===== src/rtl/mem_access_if.sv =====
// Bundles the instruction-in, data-memory bus and downstream-register signals of mem_access_unit.
// The unit connects through slave; the pipeline/memory environment connects through master.
interface mem_access_if;
  logic        in_valid;
  logic        in_mem_read;
  logic        in_mem_write;
  logic [3:0]  in_WC;
  logic [31:0] in_PC;
  logic [31:0] in_alu_res;
  logic [31:0] in_store_data;
  logic [1:0]  in_S_MXRB;
  logic        in_W_RB;
  logic        stall;
  logic        mem_req;
  logic        mem_we;
  logic [31:0] mem_addr;
  logic [31:0] mem_wdata;
  logic [31:0] mem_rdata;
  logic        mem_ack;
  logic        out_enable;
  logic [3:0]  out_WC;
  logic [31:0] out_PC;
  logic [31:0] out_alu_res;
  logic [1:0]  out_S_MXRB;
  logic        out_W_RB;
  logic [31:0] out_PR;
  logic        bus_error;

  modport master (
    output in_valid, in_mem_read, in_mem_write, in_WC, in_PC, in_alu_res,
           in_store_data, in_S_MXRB, in_W_RB, mem_rdata, mem_ack,
    input  stall, mem_req, mem_we, mem_addr, mem_wdata, out_enable, out_WC,
           out_PC, out_alu_res, out_S_MXRB, out_W_RB, out_PR, bus_error
  );

  modport slave (
    input  in_valid, in_mem_read, in_mem_write, in_WC, in_PC, in_alu_res,
           in_store_data, in_S_MXRB, in_W_RB, mem_rdata, mem_ack,
    output stall, mem_req, mem_we, mem_addr, mem_wdata, out_enable, out_WC,
           out_PC, out_alu_res, out_S_MXRB, out_W_RB, out_PR, bus_error
  );
endinterface


===== src/rtl/mem_access_unit.sv =====
// EX/MEM memory-access stage: ALU ops pass through combinationally, loads/stores run a
// req/ack bus access with timeout while stalling upstream; sticky bus_error on timeout.
module mem_access_unit #(
  parameter int unsigned TIMEOUT_CYCLES = 16
) (
  input logic         CLK,
  input logic         RESET,
  mem_access_if.slave bus
);
  typedef enum logic [1:0] {IDLE, BUSY, DONE} state_t;

  localparam logic [7:0] LAST_BUSY = 8'(TIMEOUT_CYCLES - 1);

  state_t      state_q, state_d;
  logic [7:0]  cnt_q, cnt_d;
  logic        req_q, req_d;
  logic        we_q, we_d;
  logic        err_q, err_d;
  logic [3:0]  wc_q, wc_d;
  logic [31:0] pc_q, pc_d;
  logic [31:0] addr_q, addr_d;
  logic [31:0] wdata_q, wdata_d;
  logic [1:0]  smx_q, smx_d;
  logic        wrb_q, wrb_d;
  logic [31:0] pr_q, pr_d;

  logic is_mem, pass, accept;

  always_comb begin
    is_mem = bus.in_mem_read | bus.in_mem_write;
    pass   = !RESET && (state_q == IDLE) && bus.in_valid && !is_mem;
    accept = (state_q == IDLE) && bus.in_valid && is_mem;
  end

  // Downstream fields: live inputs for a pass-through, otherwise the latched instruction.
  always_comb begin
    bus.stall      = !RESET && (accept || (state_q == BUSY));
    bus.out_enable = pass || (!RESET && (state_q == DONE));
    if (pass) begin
      bus.out_WC      = bus.in_WC;
      bus.out_PC      = bus.in_PC;
      bus.out_alu_res = bus.in_alu_res;
      bus.out_S_MXRB  = bus.in_S_MXRB;
      bus.out_W_RB    = bus.in_W_RB;
      bus.out_PR      = '0;
    end else begin
      bus.out_WC      = wc_q;
      bus.out_PC      = pc_q;
      bus.out_alu_res = addr_q;
      bus.out_S_MXRB  = smx_q;
      bus.out_W_RB    = wrb_q;
      bus.out_PR      = pr_q;
    end
  end

  assign bus.mem_req   = req_q;
  assign bus.mem_we    = we_q;
  assign bus.mem_addr  = addr_q;
  assign bus.mem_wdata = wdata_q;
  assign bus.bus_error = err_q;

  always_comb begin
    state_d = state_q;
    cnt_d   = cnt_q;
    req_d   = req_q;
    we_d    = we_q;
    err_d   = err_q;
    wc_d    = wc_q;
    pc_d    = pc_q;
    addr_d  = addr_q;
    wdata_d = wdata_q;
    smx_d   = smx_q;
    wrb_d   = wrb_q;
    pr_d    = pr_q;
    unique case (state_q)
      IDLE: begin
        if (accept) begin
          wc_d    = bus.in_WC;
          pc_d    = bus.in_PC;
          addr_d  = bus.in_alu_res;
          wdata_d = bus.in_store_data;
          smx_d   = bus.in_S_MXRB;
          wrb_d   = bus.in_W_RB;
          we_d    = bus.in_mem_write;
          pr_d    = '0;
          cnt_d   = '0;
          req_d   = 1'b1;
          state_d = BUSY;
        end
      end
      BUSY: begin
        cnt_d = cnt_q + 8'd1;
        // An ack on the final allowed cycle still completes normally.
        if (bus.mem_ack) begin
          pr_d    = we_q ? 32'd0 : bus.mem_rdata;
          req_d   = 1'b0;
          state_d = DONE;
        end else if (cnt_q == LAST_BUSY) begin
          pr_d    = '0;
          wrb_d   = 1'b0;
          err_d   = 1'b1;
          req_d   = 1'b0;
          state_d = DONE;
        end
      end
      DONE:    state_d = IDLE;
      default: state_d = IDLE;
    endcase
  end

  always_ff @(posedge CLK) begin
    if (RESET) begin
      state_q <= IDLE;
      cnt_q   <= '0;
      req_q   <= 1'b0;
      we_q    <= 1'b0;
      err_q   <= 1'b0;
      wc_q    <= '0;
      pc_q    <= '0;
      addr_q  <= '0;
      wdata_q <= '0;
      smx_q   <= '0;
      wrb_q   <= 1'b0;
      pr_q    <= '0;
    end else begin
      state_q <= state_d;
      cnt_q   <= cnt_d;
      req_q   <= req_d;
      we_q    <= we_d;
      err_q   <= err_d;
      wc_q    <= wc_d;
      pc_q    <= pc_d;
      addr_q  <= addr_d;
      wdata_q <= wdata_d;
      smx_q   <= smx_d;
      wrb_q   <= wrb_d;
      pr_q    <= pr_d;
    end
  end
endmodule


===== src/flat_wrapper.sv =====
// flat-port wrapper written by rule: the top's interface ports become plain ports
module mem_access_unit_flat 
#(
  parameter int unsigned TIMEOUT_CYCLES = 16
)
  (CLK, RESET, bus_in_valid, bus_in_mem_read, bus_in_mem_write, bus_in_WC, bus_in_PC, bus_in_alu_res, bus_in_store_data, bus_in_S_MXRB, bus_in_W_RB, bus_mem_rdata, bus_mem_ack, bus_stall, bus_mem_req, bus_mem_we, bus_mem_addr, bus_mem_wdata, bus_out_enable, bus_out_WC, bus_out_PC, bus_out_alu_res, bus_out_S_MXRB, bus_out_W_RB, bus_out_PR, bus_bus_error);
  mem_access_if bus_i ();
  input logic CLK;
  input logic RESET;
  input wire logic [$bits(bus_i.in_valid)-1:0] bus_in_valid;
  input wire logic [$bits(bus_i.in_mem_read)-1:0] bus_in_mem_read;
  input wire logic [$bits(bus_i.in_mem_write)-1:0] bus_in_mem_write;
  input wire logic [$bits(bus_i.in_WC)-1:0] bus_in_WC;
  input wire logic [$bits(bus_i.in_PC)-1:0] bus_in_PC;
  input wire logic [$bits(bus_i.in_alu_res)-1:0] bus_in_alu_res;
  input wire logic [$bits(bus_i.in_store_data)-1:0] bus_in_store_data;
  input wire logic [$bits(bus_i.in_S_MXRB)-1:0] bus_in_S_MXRB;
  input wire logic [$bits(bus_i.in_W_RB)-1:0] bus_in_W_RB;
  input wire logic [$bits(bus_i.mem_rdata)-1:0] bus_mem_rdata;
  input wire logic [$bits(bus_i.mem_ack)-1:0] bus_mem_ack;
  output wire logic [$bits(bus_i.stall)-1:0] bus_stall;
  output wire logic [$bits(bus_i.mem_req)-1:0] bus_mem_req;
  output wire logic [$bits(bus_i.mem_we)-1:0] bus_mem_we;
  output wire logic [$bits(bus_i.mem_addr)-1:0] bus_mem_addr;
  output wire logic [$bits(bus_i.mem_wdata)-1:0] bus_mem_wdata;
  output wire logic [$bits(bus_i.out_enable)-1:0] bus_out_enable;
  output wire logic [$bits(bus_i.out_WC)-1:0] bus_out_WC;
  output wire logic [$bits(bus_i.out_PC)-1:0] bus_out_PC;
  output wire logic [$bits(bus_i.out_alu_res)-1:0] bus_out_alu_res;
  output wire logic [$bits(bus_i.out_S_MXRB)-1:0] bus_out_S_MXRB;
  output wire logic [$bits(bus_i.out_W_RB)-1:0] bus_out_W_RB;
  output wire logic [$bits(bus_i.out_PR)-1:0] bus_out_PR;
  output wire logic [$bits(bus_i.bus_error)-1:0] bus_bus_error;
  assign bus_i.in_valid = bus_in_valid;
  assign bus_i.in_mem_read = bus_in_mem_read;
  assign bus_i.in_mem_write = bus_in_mem_write;
  assign bus_i.in_WC = bus_in_WC;
  assign bus_i.in_PC = bus_in_PC;
  assign bus_i.in_alu_res = bus_in_alu_res;
  assign bus_i.in_store_data = bus_in_store_data;
  assign bus_i.in_S_MXRB = bus_in_S_MXRB;
  assign bus_i.in_W_RB = bus_in_W_RB;
  assign bus_i.mem_rdata = bus_mem_rdata;
  assign bus_i.mem_ack = bus_mem_ack;
  assign bus_stall = bus_i.stall;
  assign bus_mem_req = bus_i.mem_req;
  assign bus_mem_we = bus_i.mem_we;
  assign bus_mem_addr = bus_i.mem_addr;
  assign bus_mem_wdata = bus_i.mem_wdata;
  assign bus_out_enable = bus_i.out_enable;
  assign bus_out_WC = bus_i.out_WC;
  assign bus_out_PC = bus_i.out_PC;
  assign bus_out_alu_res = bus_i.out_alu_res;
  assign bus_out_S_MXRB = bus_i.out_S_MXRB;
  assign bus_out_W_RB = bus_i.out_W_RB;
  assign bus_out_PR = bus_i.out_PR;
  assign bus_bus_error = bus_i.bus_error;
  mem_access_unit #(.TIMEOUT_CYCLES(TIMEOUT_CYCLES)) u_core (.CLK(CLK), .RESET(RESET), .bus(bus_i));
endmodule

===== config.mk =====
export PLATFORM = asap7
export DESIGN_NAME = mem_access_unit_flat
export DESIGN_NICKNAME = d
export VERILOG_FILES = /design/src/rtl/mem_access_if.sv /design/src/rtl/mem_access_unit.sv /design/src/flat_wrapper.sv
export SDC_FILE = /design/constraint.sdc
export NUM_CORES = 1
export LEC_CHECK = 0
export BUFFER_PORTS_ARGS = -buffer_cell BUFx4_ASAP7_75t_R
export CAP_MARGIN = 0
export CORE_MARGIN = 1
export CORE_UTILIZATION = 35
export CORNER = TC
export DETAILED_ROUTE_END_ITERATION = 8
export MAX_ROUTING_LAYER = M5
export PLACE_DENSITY_LB_ADDON = 0.08
export SLEW_MARGIN = 20
export SYNTH_ARGS = -nofsm -noshare
export SYNTH_HDL_FRONTEND = slang
export SYNTH_SLANG_ARGS = --single-unit

===== constraint.sdc =====
# times in ps, capacitances in fF
create_clock -name CLK -period 850 [get_ports CLK]
set_input_delay 127.5 -clock CLK [delete_from_list [all_inputs] [get_ports CLK]]
set_output_delay 127.5 -clock CLK [all_outputs]
set_load 2 [all_outputs]

-- Yosys cells after proc, flatten, opt, wreduce, memory -nomap -nowiden
Index checks and enable logic that the tools add are counted.
- bits in registers: 148
- bits of input ports: 141
- output and inout bits: 172
- word-level logic and storage cells: 65
- add/sub/neg operators: 1
- eq/ne operators: 7
- mux-type cells: 24
- bitwise gates (word level): 2
- reduce and logical (&&, ||, !) cells: 19
- operator list (operator ; number):
    two-way mux 32 bit ; 7
    case mux 32 bit (2 select lines) ; 1
    case mux 8 bit (2 select lines) ; 1
    adder 8 x 1 -> 8 bit (second input constant) ; 1
    == test 8 x 4 -> 1 bit (second input constant) ; 1
    two-way mux 2 bit ; 4
    two-way mux 8 bit ; 1
    logical AND 1 bit ; 7
    two-way mux 1 bit ; 6
    AND reduction 2 bit ; 3
    AND reduction 3 bit ; 2
    two-way mux 4 bit ; 1
    != test 2 bit (second input constant) ; 2
    case mux 1 bit (2 select lines) ; 2
    case mux 2 bit (2 select lines) ; 1
    AND reduction 4 bit ; 1
    != test 3 bit (second input constant) ; 1
    == test 2 x 1 -> 1 bit (second input constant) ; 1
    == test 2 bit (second input constant) ; 1
    zero test 1 bit ; 2
    zero test 2 bit ; 1
    logical OR 1 bit ; 2
    != test 2 x 1 -> 1 bit (second input constant) ; 1
    nonzero test 2 bit ; 1
    2 further kinds ; 2

-- Logic depth before layout (Yosys ltp)
Gate-level depths: netlist of run 1.
- depth in word-level cells: 5
- gate-level depth with buffers: 8
- gate-level depth less buffers: 4

-- Worst setup path before layout of run 1
Ideal clock, no wire load.
- kind: input to output
- from: input port bus_in_valid
- to: output port bus_out_S_MXRB[0]
- data arrival time: 299.4 ps
- required time: 722.5 ps
- setup slack: 423.1 ps
- cell stages on the path: 6
- path buffers: 3
- path through: NAND2x1 OR5x1 BUFx2 BUFx2 BUFx2 OA21x2
- cells in the longest elaborated chain, start to end: 3
- ends and longest elaborated chain (item ; line ; text):
    start: declaration ; flat_wrapper.sv:10 ; input wire logic [$bits(bus_i.in_valid)-1:0] bus_in_valid;
    logical AND 1 bit (2 in series) ; mem_access_unit.sv:31 ; pass = !RESET && (state_q == IDLE) && bus.in_valid && !is_mem;
    two-way mux 2 bit ; mem_access_unit.sv:39 ; if (pass) begin
    end: declaration ; flat_wrapper.sv:30 ; output wire logic [$bits(bus_i.out_S_MXRB)-1:0] bus_out_S_MXRB;
Every way passes these cells.

-- Worst setup path after layout of run 1
- from: register u_core.state_q[1]
- to: output port bus_out_PC[19]
- cells in the longest elaborated chain, start to end: 5
- ends and longest elaborated chain (item ; line ; text):
    start: declaration ; mem_access_unit.sv:14 ; state_t state_q, state_d;
    start signal: assignment ; mem_access_unit.sv:126 ; state_q <= state_d;
    zero test 2 bit ; mem_access_unit.sv:31 ;
    logical AND 1 bit (3 in series) ; mem_access_unit.sv:31 ;
    two-way mux 32 bit ; mem_access_unit.sv:39 ;
    end: declaration ; flat_wrapper.sv:28 ; output wire logic [$bits(bus_i.out_PC)-1:0] bus_out_PC;
Every way passes these cells.

==> results of run 1 <==
[cell families after synthesis]
kind of cell | Yosys count | share of synthesized area, %
buf+inv | 184 | 9.91
flops | 148 | 40.2
compound gates | 265 | 27.7
simple gates | 268 | 22.2
[area by class of cell]
class / instances / share of cell area [%]
multi-input combinational: 533 / 37.1
clock inverter: 13 / 1.83
inverter: 108 / 3.29
sequential: 148 / 29.9
tap: 128 / 2.59
timing repair buffer: 320 / 22.6
clock buffer: 19 / 2.62
[synth_stat cells (all sizes together)]
cell type,count
AND2,34
AND3,38
AND4,3
AO21,40
AO221,32
AOI21,5
AOI221,1
BUF,76
DFFHQN,148
INV,108
NAND2,115
NOR2,3
OA21,75
OA211,106
OAI21,6
OR2,64
OR3,5
OR4,3
OR5,3
[where the power goes]
| group | switching [mW] | internal [mW] |
|---|---|---|
| Sequential | 0.00926 | 0.226 |
| Combinational | 0.0613 | 0.0894 |
| Clock | 0.100 | 0.104 |
| Total | 0.171 | 0.419 |
[metrics by stage]
step / hold slack (ps) / util [%]
3_3_place_gp: 53.5 / 45.7
3_5_place_dp: 54.3 / 45.7
5_1_grt: 56.3 / 47.9
2_1_floorplan: 52.0 / -
4_1_cts: 54.4 / 47.9
6_report: 53.8 / 47.9
[worst paths after layout]
kind / start / endpoint / slack (ps) / depth (start not counted)
worst min-delay path: u_core.bus.bus_error$_SDFFE_PP0P_ / u_core.bus.bus_error$_SDFFE_PP0P_ / 54 / 1
worst min register to register: u_core.bus.bus_error$_SDFFE_PP0P_ / u_core.bus.bus_error$_SDFFE_PP0P_ / 54 / 1
worst max-delay path: u_core.state_q[1]$_SDFFE_PP0P_ / bus_out_PC[19] / 279 / 6
worst max register to register: u_core.state_q[1]$_SDFFE_PP0P_ / u_core.bus.mem_wdata[14]$_SDFFE_PP0P_ / 468 / 5
[sequential cells by signal, summed over array words and instances (netlist names)]
name	flops
u_core.bus.bus_error	1
u_core.cnt_q	8
u_core.pr_q	32
u_core.smx_q	2
u_core.pc_q	32
u_core.bus.mem_addr	32
u_core.bus.mem_wdata	32
u_core.bus.mem_req	1
u_core.bus.mem_we	1
u_core.state_q	2
u_core.wc_q	4
u_core.wrb_q	1
[metal layers]
layer | wire, µm | vias to the layer above | GRT usage (%)
M1 | - | 3449 | -
M2 | 1150 | 4466 | 19.9
M3 | 1210 | 511 | 15.9
M4 | 244 | 202 | 3.56
M5 | 197 | 0 | 3.86
M6 | 0 | 0 | -
M7 | 0 | - | -
==> results.py, run 1 <==
metrics = {
    "setup_path": {
        "critical_path_arrival_ps": 444,
        "worstSetupStartpointType": "register",
        "critical_path.max_fanout": 65,
        "cp_data_required_time_ps": 723,
        "timing.critical_path.to_type": "output port",
        "critical-path-slowest-cell": "DFFHQNx1_ASAP7_75t_R",
        "slowest_delay_ps": 82,
        "timing.critical_path.max_delay_family": "buffers and inverters",
        "crit_path_cell_trace": "INVx1, OR5x1, BUFx3, NAND2x1, OA21x2, BUFx4",
        "setup.worst_path.class": "reg -> out",
        "cp.buffers_inverters": 3,
    },
    "clock_tree": {
        "cts.sinks": 148,
        "cts_buffers": 17,
        "cts_resized": 0,
        "post-cts-setup-buffers": 0,
        "path_clk_slew_ps": 17,
        "buffer_cell_driving_the_clock_tree_root": "BUFx4_ASAP7_75t_R",
        "clock_tree_from_tritoncts": "built",
        "htreeDepth": 4,
        "hold_fix_buffers_cts": 0,
        "cts.path.max_buffers": 2,
        "clkLatencyLatePin_ps": 84,
    },
    "floorplanning": {
        "die-area_um2": 381,
        "number_of_core_rows": 64,
        "die_h_um": 19.5,
        "die_width_um": 19.5,
        "floorplan.initialDensity_pct": 35.6,
        "ios": 313,
        "coreArea_um2": 301,
    },
    "min_path": {
        "holdCritPathClass": "reg -> reg",
    },
    "sta": {
        "post-route-worst-setup-slack_ps": 279,
        "clock-skew-final_ps": 4.75,
        "timing_max_transition_violations_final": 21,
        "final.period_utilization_pct": 67.2,
        "tightestPinTransition_ps": 326,
        "setup_viol_count_final": 0,
        "max-slew-margin-rel_pct": -1.74,
        "period_minus_slack_ps": 571,
        "setup-tns-final_ps": 0,
        "rsz_0062_raised_after_global_routing": "false",
        "maxClockFrequency_ghz": 1.75,
        "hold_violation_total_from_the_final_report": 0,
    },
    "place": {
        "dp_slack_ps": 321,
        "dp_hpwl_um": 1930,
        "post-place-cells": 1237,
        "buffer_ports.inserted": 312,
        "gp_congestion": 0.586,
        "detailed_place.area_um2": 138,
    },
    "grt": {
        "grt_first_pass_wirelength_um": 4310,
        "grt_max_degree": 114,
        "gr-total-overflow": 0,
        "first_global_vias": 8090,
        "grtUsageTotal_pct": 11.4,
    },
    "detailed_routing": {
        "routed_wire_length_per_instance_um": 2.20,
        "via_count": 8628,
        "drt_iter0_markers": 236,
        "drtAntennaViolNets": 0,
        "postRouteWirelength_um": 2790,
        "remaining_drc_errors": 0,
        "post_drt_via_cell_ratio": 6.80,
        "drt-pass1-iter-count": 4,
    },
    "layout": {
        "share_of_post_route_cells_with_drive_strength_above_1_pct": 56.5,
        "final_common_cell": "BUFx4_ASAP7_75t_R",
        "final_cell_count_no_fill": 1269,
        "most_used_cells_in_the_layout_excluding_fill_and_tap_cells": "BUFx4_ASAP7_75t_R (313), DFFHQNx1_ASAP7_75t_R (148), NAND2x1_ASAP7_75t_R (115)",
        "fill_cells": 1544,
        "antenna_cells": 0,
        "synthToLayoutAreaGrowth_pct": 34.4,
        "nNetsFinal": 1269,
        "register_area_um2": 43.2,
        "multiInputGateArea_um2": 53.6,
        "fin_area_um2": 144,
    },
    "synth": {
        "mapped_area_um2": 107,
        "synthDominantCellAreaShare_pct": 40.2,
        "netlist-cell-type-count": 28,
        "avgSynthCellArea_um2": 0.124,
        "synth.ff_latch_count": 148,
        "synth.top_cells.by_area": "DFFHQNx1_ASAP7_75t_R (40%), OA211x2_ASAP7_75t_R (12%), NAND2x1_ASAP7_75t_R (9.4%)",
        "yosysSeqAreaShare_pct": 40.2,
        "synthCells": 865,
        "number_of_warnings_printed_during_yosys_synthesis": 1,
        "syn-num-nets": 1006,
        "synth_top_area_cell": "DFFHQNx1_ASAP7_75t_R",
    },
    "pwr": {
        "power.static_leakage_nw": 145,
        "total_power_mw": 0.590,
        "vdd_drop_max_v": 0.00115,
        "power_dens_cells_nw_per_um2": 4090,
    },
    "outcome": {
        "outcome": "finished, violations left",
        "violations": "max-slew violations",
    },
    "flow_run": {
        "max_cap_violations": 0,
    },
}
(Power assumes the default switching activity.)
==> inputs of run 2 (changes only) <==
- clock period: 850 -> 505 ps (I/O delays scaled with it)
==> run 2 against run 1 <==
Net effect:
- die area stayed put
- cell count is 0.32% higher
- clock skew is 0.19 ps higher
- core utilization is 0.30 points higher
- highest routed layer unchanged
- first-iteration DRC count is 9.7% lower
- sequential share of layout area is 0.18 points lower
- critical path type unchanged
- the flow now finishes without violations
==> results.py, run 2 (same netlist as run 1, synthesis figures left out) <==
metrics = {
    "flow_run": {
        "max_cap_violations": 0,
    },
    "layout": {
        "final_common_cell": "BUFx4_ASAP7_75t_R",
        "fin_util_pct": 48.2,
        "antenna_cells": 0,
        "fill_cells": 1604,
        "nNetsFinal": 1273,
        "most_used_cells_in_the_layout_excluding_fill_and_tap_cells": "BUFx4_ASAP7_75t_R (313), DFFHQNx1_ASAP7_75t_R (147), NAND2x1_ASAP7_75t_R (115)",
        "synthToLayoutAreaGrowth_pct": 35.2,
        "share_of_post_route_cells_with_drive_strength_above_1_pct": 56.8,
    },
    "detailed_routing": {
        "drt_iter0_markers": 213,
        "drt-pass1-iter-count": 4,
        "remaining_drc_errors": 0,
        "drtAntennaViolNets": 0,
        "m3_length_um": 1210,
        "wl_m4_um": 278,
        "post_drt_via_cell_ratio": 6.74,
        "via_count": 8576,
        "routed_wire_length_per_instance_um": 2.21,
        "postRouteWirelength_um": 2810,
        "routed_length_on_m2_um": 1110,
    },
    "setup_path": {
        "worstSetupStartpointType": "register",
        "timing.critical_path.max_delay_family": "simple AND/OR/NAND/NOR gates",
        "slowest_delay_ps": 75,
        "crit_path_cell_trace": "INVx1, OR5x1, BUFx24, NAND2x1, OA21x2, BUFx4",
        "critical_path.max_fanout": 90,
        "critical-path-slowest-cell": "DFFHQNx2_ASAP7_75t_R",
        "cp.buffers_inverters": 3,
        "critical_path_arrival_ps": 420,
        "cp_data_required_time_ps": 429,
        "setup.worst_path.class": "reg -> out",
        "timing.critical_path.to_type": "output port",
        "r2r_slack_ps": 145,
    },
    "clock_tree": {
        "buffer_cell_driving_the_clock_tree_root": "BUFx4_ASAP7_75t_R",
        "cts.sinks": 148,
        "cts_buffers": 17,
        "path_clk_slew_ps": 16,
        "htreeDepth": 4,
        "post-cts-setup-buffers": 0,
        "clkLatencyLatePin_ps": 84,
        "cts.path.max_buffers": 2,
        "hold_fix_buffers_cts": 0,
        "cts_resized": 0,
        "clock_tree_from_tritoncts": "built",
    },
    "sta": {
        "clock-skew-final_ps": 4.94,
        "setup-tns-final_ps": 0,
        "max-slew-margin-rel_pct": 30.6,
        "period_minus_slack_ps": 495,
        "rsz_0062_raised_after_global_routing": "false",
        "timing_max_transition_violations_final": 0,
        "maxClockFrequency_ghz": 2.02,
        "hold_violation_total_from_the_final_report": 0,
        "setup_viol_count_final": 0,
        "tightestPinTransition_ps": 222,
        "final.period_utilization_pct": 98.1,
    },
    "grt": {
        "grt_first_pass_wirelength_um": 4300,
        "first_global_vias": 8000,
        "grtUsageTotal_pct": 11.5,
        "grt_max_degree": 138,
        "gr-total-overflow": 0,
    },
    "place": {
        "gp_congestion": 0.586,
        "dp_hpwl_um": 1960,
        "buffer_ports.inserted": 312,
    },
    "floorplanning": {
        "die-area_um2": 381,
        "number_of_core_rows": 64,
        "ios": 313,
        "floorplan.initialDensity_pct": 35.6,
        "die_width_um": 19.5,
        "coreArea_um2": 301,
        "die_h_um": 19.5,
    },
    "pwr": {
        "vdd_drop_max_v": 0.00185,
        "total_power_mw": 0.977,
        "power.static_leakage_nw": 149,
        "power_dens_cells_nw_per_um2": 6730,
    },
    "outcome": {
        "outcome": "finished clean",
    },
    "min_path": {
        "holdCritPathClass": "in -> reg",
    },
}
## run 2: cell type report
class                           count  area, µm²  area share [%]
Clock buffer                       21       3.88            2.67
Clock inverter                     11       1.74            1.19
Inverter                          108       4.75            3.27
Multi-Input combinational cell    533       53.6            36.9
Sequential cell                   148       43.2            29.7
Tap cell                          128       3.73            2.57
Timing Repair Buffer              324       34.4            23.7
## run 2: final timing paths
kind | start | endpoint | depth (start not counted)
max | u_core.state_q[1]$_SDFFE_PP0P_ | bus_out_PC[31] | 6
min | RESET | u_core.bus.mem_we$_SDFFE_PP0P_ | 2
max reg2reg | u_core.state_q[1]$_SDFFE_PP0P_ | u_core.bus.mem_addr[28]$_SDFFE_PP0P_ | 6
min reg2reg | u_core.bus.bus_error$_SDFFE_PP0P_ | u_core.bus.bus_error$_SDFFE_PP0P_ | 1
## run 2: stage by stage
step                area [µm²]  worst slack, ps  hold slack [ps]  cells
global placement           139             99.8             53.9   1238
detailed placement         139              101             54.2   1238
floorplan                  107              182             52.0    865
finish                     145             9.54             18.8   1273
CTS                        144             21.7             16.7   1270
global route               145             3.75             15.3   1273
## run 2: power by group
part	total, mW	internal, mW	leakage [nW]	switching (mW)
logic	0.256	0.152	108	0.103
clock network	0.324	0.169	7.03	0.155
registers	0.397	0.381	33.2	0.0155
## run 2: metal layers
layer	GRT usage (%)	vias to the layer above	share of wire, %
M7	-	-	0
M6	-	0	0
M5	4.34	0	7.5
M4	4.16	210	9.9
M3	15.5	501	43
M2	19.6	4408	40
M1	-	3457	-
==> inputs of run 3 (changes only) <==
- clock period: 505 -> 568 ps (I/O delays scaled with it)
==> run 3 against run 2 <==
Net effect:
- setup slack improved by 32 ps
- non-clock buffer count rose by 7
- via count up 1.7%
- critical endpoint is now bus_out_S_MXRB[1]
==> results.py, run 3 (same netlist as run 1, synthesis figures left out) <==
metrics = {
    "outcome": {
        "outcome": "finished clean",
    },
    "clock_tree": {
        "clkLatencyLatePin_ps": 85,
        "buffer_cell_driving_the_clock_tree_root": "BUFx4_ASAP7_75t_R",
        "htreeDepth": 4,
        "cts_resized": 0,
        "path_clk_slew_ps": 15,
        "cts.path.max_buffers": 2,
        "clock_tree_from_tritoncts": "built",
        "cts.sinks": 148,
        "post-cts-setup-buffers": 0,
        "cts_buffers": 17,
        "hold_fix_buffers_cts": 0,
    },
    "setup_path": {
        "setup.worst_path.class": "reg -> out",
        "critical_path_arrival_ps": 441,
        "timing.critical_path.to_type": "output port",
        "worstSetupStartpointType": "register",
        "cp_data_required_time_ps": 483,
        "crit_path_cell_trace": "INVx1, OR5x1, BUFx6f, NAND2x1, OA21x2, BUFx4",
        "critical_path.max_fanout": 25,
        "slowest_delay_ps": 111,
        "cp.buffers_inverters": 3,
        "critical-path-slowest-cell": "OR5x1_ASAP7_75t_R",
        "timing.critical_path.max_delay_family": "simple AND/OR/NAND/NOR gates",
        "critical_path.reg2reg.startpoint": "u_core.state_q[1]$_SDFFE_PP0P_",
        "critical_path.startpoint": "u_core.state_q[1]$_SDFFE_PP0P_",
    },
    "place": {
        "gp_congestion": 0.585,
        "detailed_place.area_um2": 139,
        "dp_hpwl_um": 2010,
        "buffer_ports.inserted": 312,
        "dp_slack_ps": 110,
    },
    "sta": {
        "clock-skew-final_ps": 5.07,
        "tightestPinTransition_ps": 225,
        "rsz_0062_raised_after_global_routing": "false",
        "max-slew-margin-rel_pct": 29.7,
        "period_minus_slack_ps": 526,
        "timing_max_transition_violations_final": 0,
        "post-route-worst-setup-slack_ps": 41.5,
        "setup_viol_count_final": 0,
        "timing.hold.ws_ps": 28.7,
        "final.period_utilization_pct": 92.7,
        "hold_violation_total_from_the_final_report": 0,
        "setup-tns-final_ps": 0,
        "maxClockFrequency_ghz": 1.90,
    },
    "layout": {
        "synthToLayoutAreaGrowth_pct": 35.5,
        "fin_area_um2": 146,
        "nNetsFinal": 1280,
        "final_common_cell": "BUFx4_ASAP7_75t_R",
        "most_used_cells_in_the_layout_excluding_fill_and_tap_cells": "BUFx4_ASAP7_75t_R (313), DFFHQNx1_ASAP7_75t_R (148), NAND2x1_ASAP7_75t_R (115)",
        "fill_cells": 1593,
        "antenna_cells": 0,
        "share_of_post_route_cells_with_drive_strength_above_1_pct": 56.9,
    },
    "pwr": {
        "cellInternalPower_mw": 0.684,
        "power_dens_cells_nw_per_um2": 6330,
        "power_frac_seq_pct": 38.4,
        "combinationalPowerShare_pct": 24.6,
        "switchingPower_mw": 0.237,
        "p_sw_share_pct": 25.8,
        "vdd_drop_max_v": 0.00189,
        "power.static_leakage_nw": 150,
        "total_power_mw": 0.921,
        "power_frac_clock_pct": 37.0,
    },
    "floorplanning": {
        "die_h_um": 19.5,
        "number_of_core_rows": 64,
        "floorplan.initialDensity_pct": 35.6,
        "die-area_um2": 381,
        "die_width_um": 19.5,
        "ios": 313,
        "coreArea_um2": 301,
    },
    "detailed_routing": {
        "drt_iter0_markers": 184,
        "routed_wire_length_per_instance_um": 2.21,
        "post_drt_via_cell_ratio": 6.82,
        "drtAntennaViolNets": 0,
        "via_count": 8720,
        "drt-pass1-iter-count": 4,
        "postRouteWirelength_um": 2830,
        "remaining_drc_errors": 0,
    },
    "grt": {
        "grtUsageTotal_pct": 11.6,
        "gr-total-overflow": 0,
        "first_global_vias": 8278,
        "grt_max_degree": 67,
        "grt_first_pass_wirelength_um": 4360,
    },
    "min_path": {
        "hold_path_startpoint": "RESET",
        "holdCritPathClass": "in -> reg",
    },
    "flow_run": {
        "max_cap_violations": 0,
    },
}
-- run 3: worst paths after layout --
check / end / slack, ps / cells after the start
min: u_core.bus.bus_error$_SDFFE_PP0P_ / 29 / 2
max: bus_out_S_MXRB[1] / 42 / 6
max reg2reg: u_core.bus.mem_wdata[21]$_SDFFE_PP0P_ / 204 / 5
min reg2reg: u_core.bus.bus_error$_SDFFE_PP0P_ / 54 / 1
-- run 3: power groups by stage --
stage | clock (mW) | combinational (mW) | sequential [mW]
final | 0.341 | 0.227 | 0.353
after global placement | 0 | 0.227 | 0.363
after global routing | 0.355 | 0.238 | 0.354
after CTS | 0.346 | 0.227 | 0.353
after floorplan | 0 | 0.137 | 0.362
after detailed placement | 0 | 0.226 | 0.363
-- run 3: layout make-up --
class	instances	area, µm²	share of cell area, %
inverters	108	4.75	3.27
multi-input cells	533	53.6	36.8
clock inverters	6	0.554	0.381
well taps	128	3.73	2.56
clock buffers	25	5.53	3.80
flip-flops and latches	148	43.2	29.7
repair buffers	331	34.2	23.5
-- run 3: per-stage QoR --
step | cells | util, %
detailed placement | 1246 | 46.1
CTS | 1277 | 48.1
global placement | 1246 | 46.1
floorplan | 865 | -
finish | 1279 | 48.3
global route | 1279 | 48.3
-- run 3: worst register-to-register path: stages, from the launching register on --
cell and delay, ps:
DFFHQNx1_ASAP7_75t_R 81, AND3x4_ASAP7_75t_R 44, OAI21x1_ASAP7_75t_R 69, BUFx6f_ASAP7_75t_R 68
OR2x2_ASAP7_75t_R 61, OA211x2_ASAP7_75t_R 35
-- run 3: metal layers --
metal	global-route usage, %	vias up	wire, µm
M2	18.7	4506	1070
M6	-	0	0
M3	16.2	531	1250
M4	4.53	213	288
M5	4.67	0	229
M1	-	3470	-
M7	-	-	0
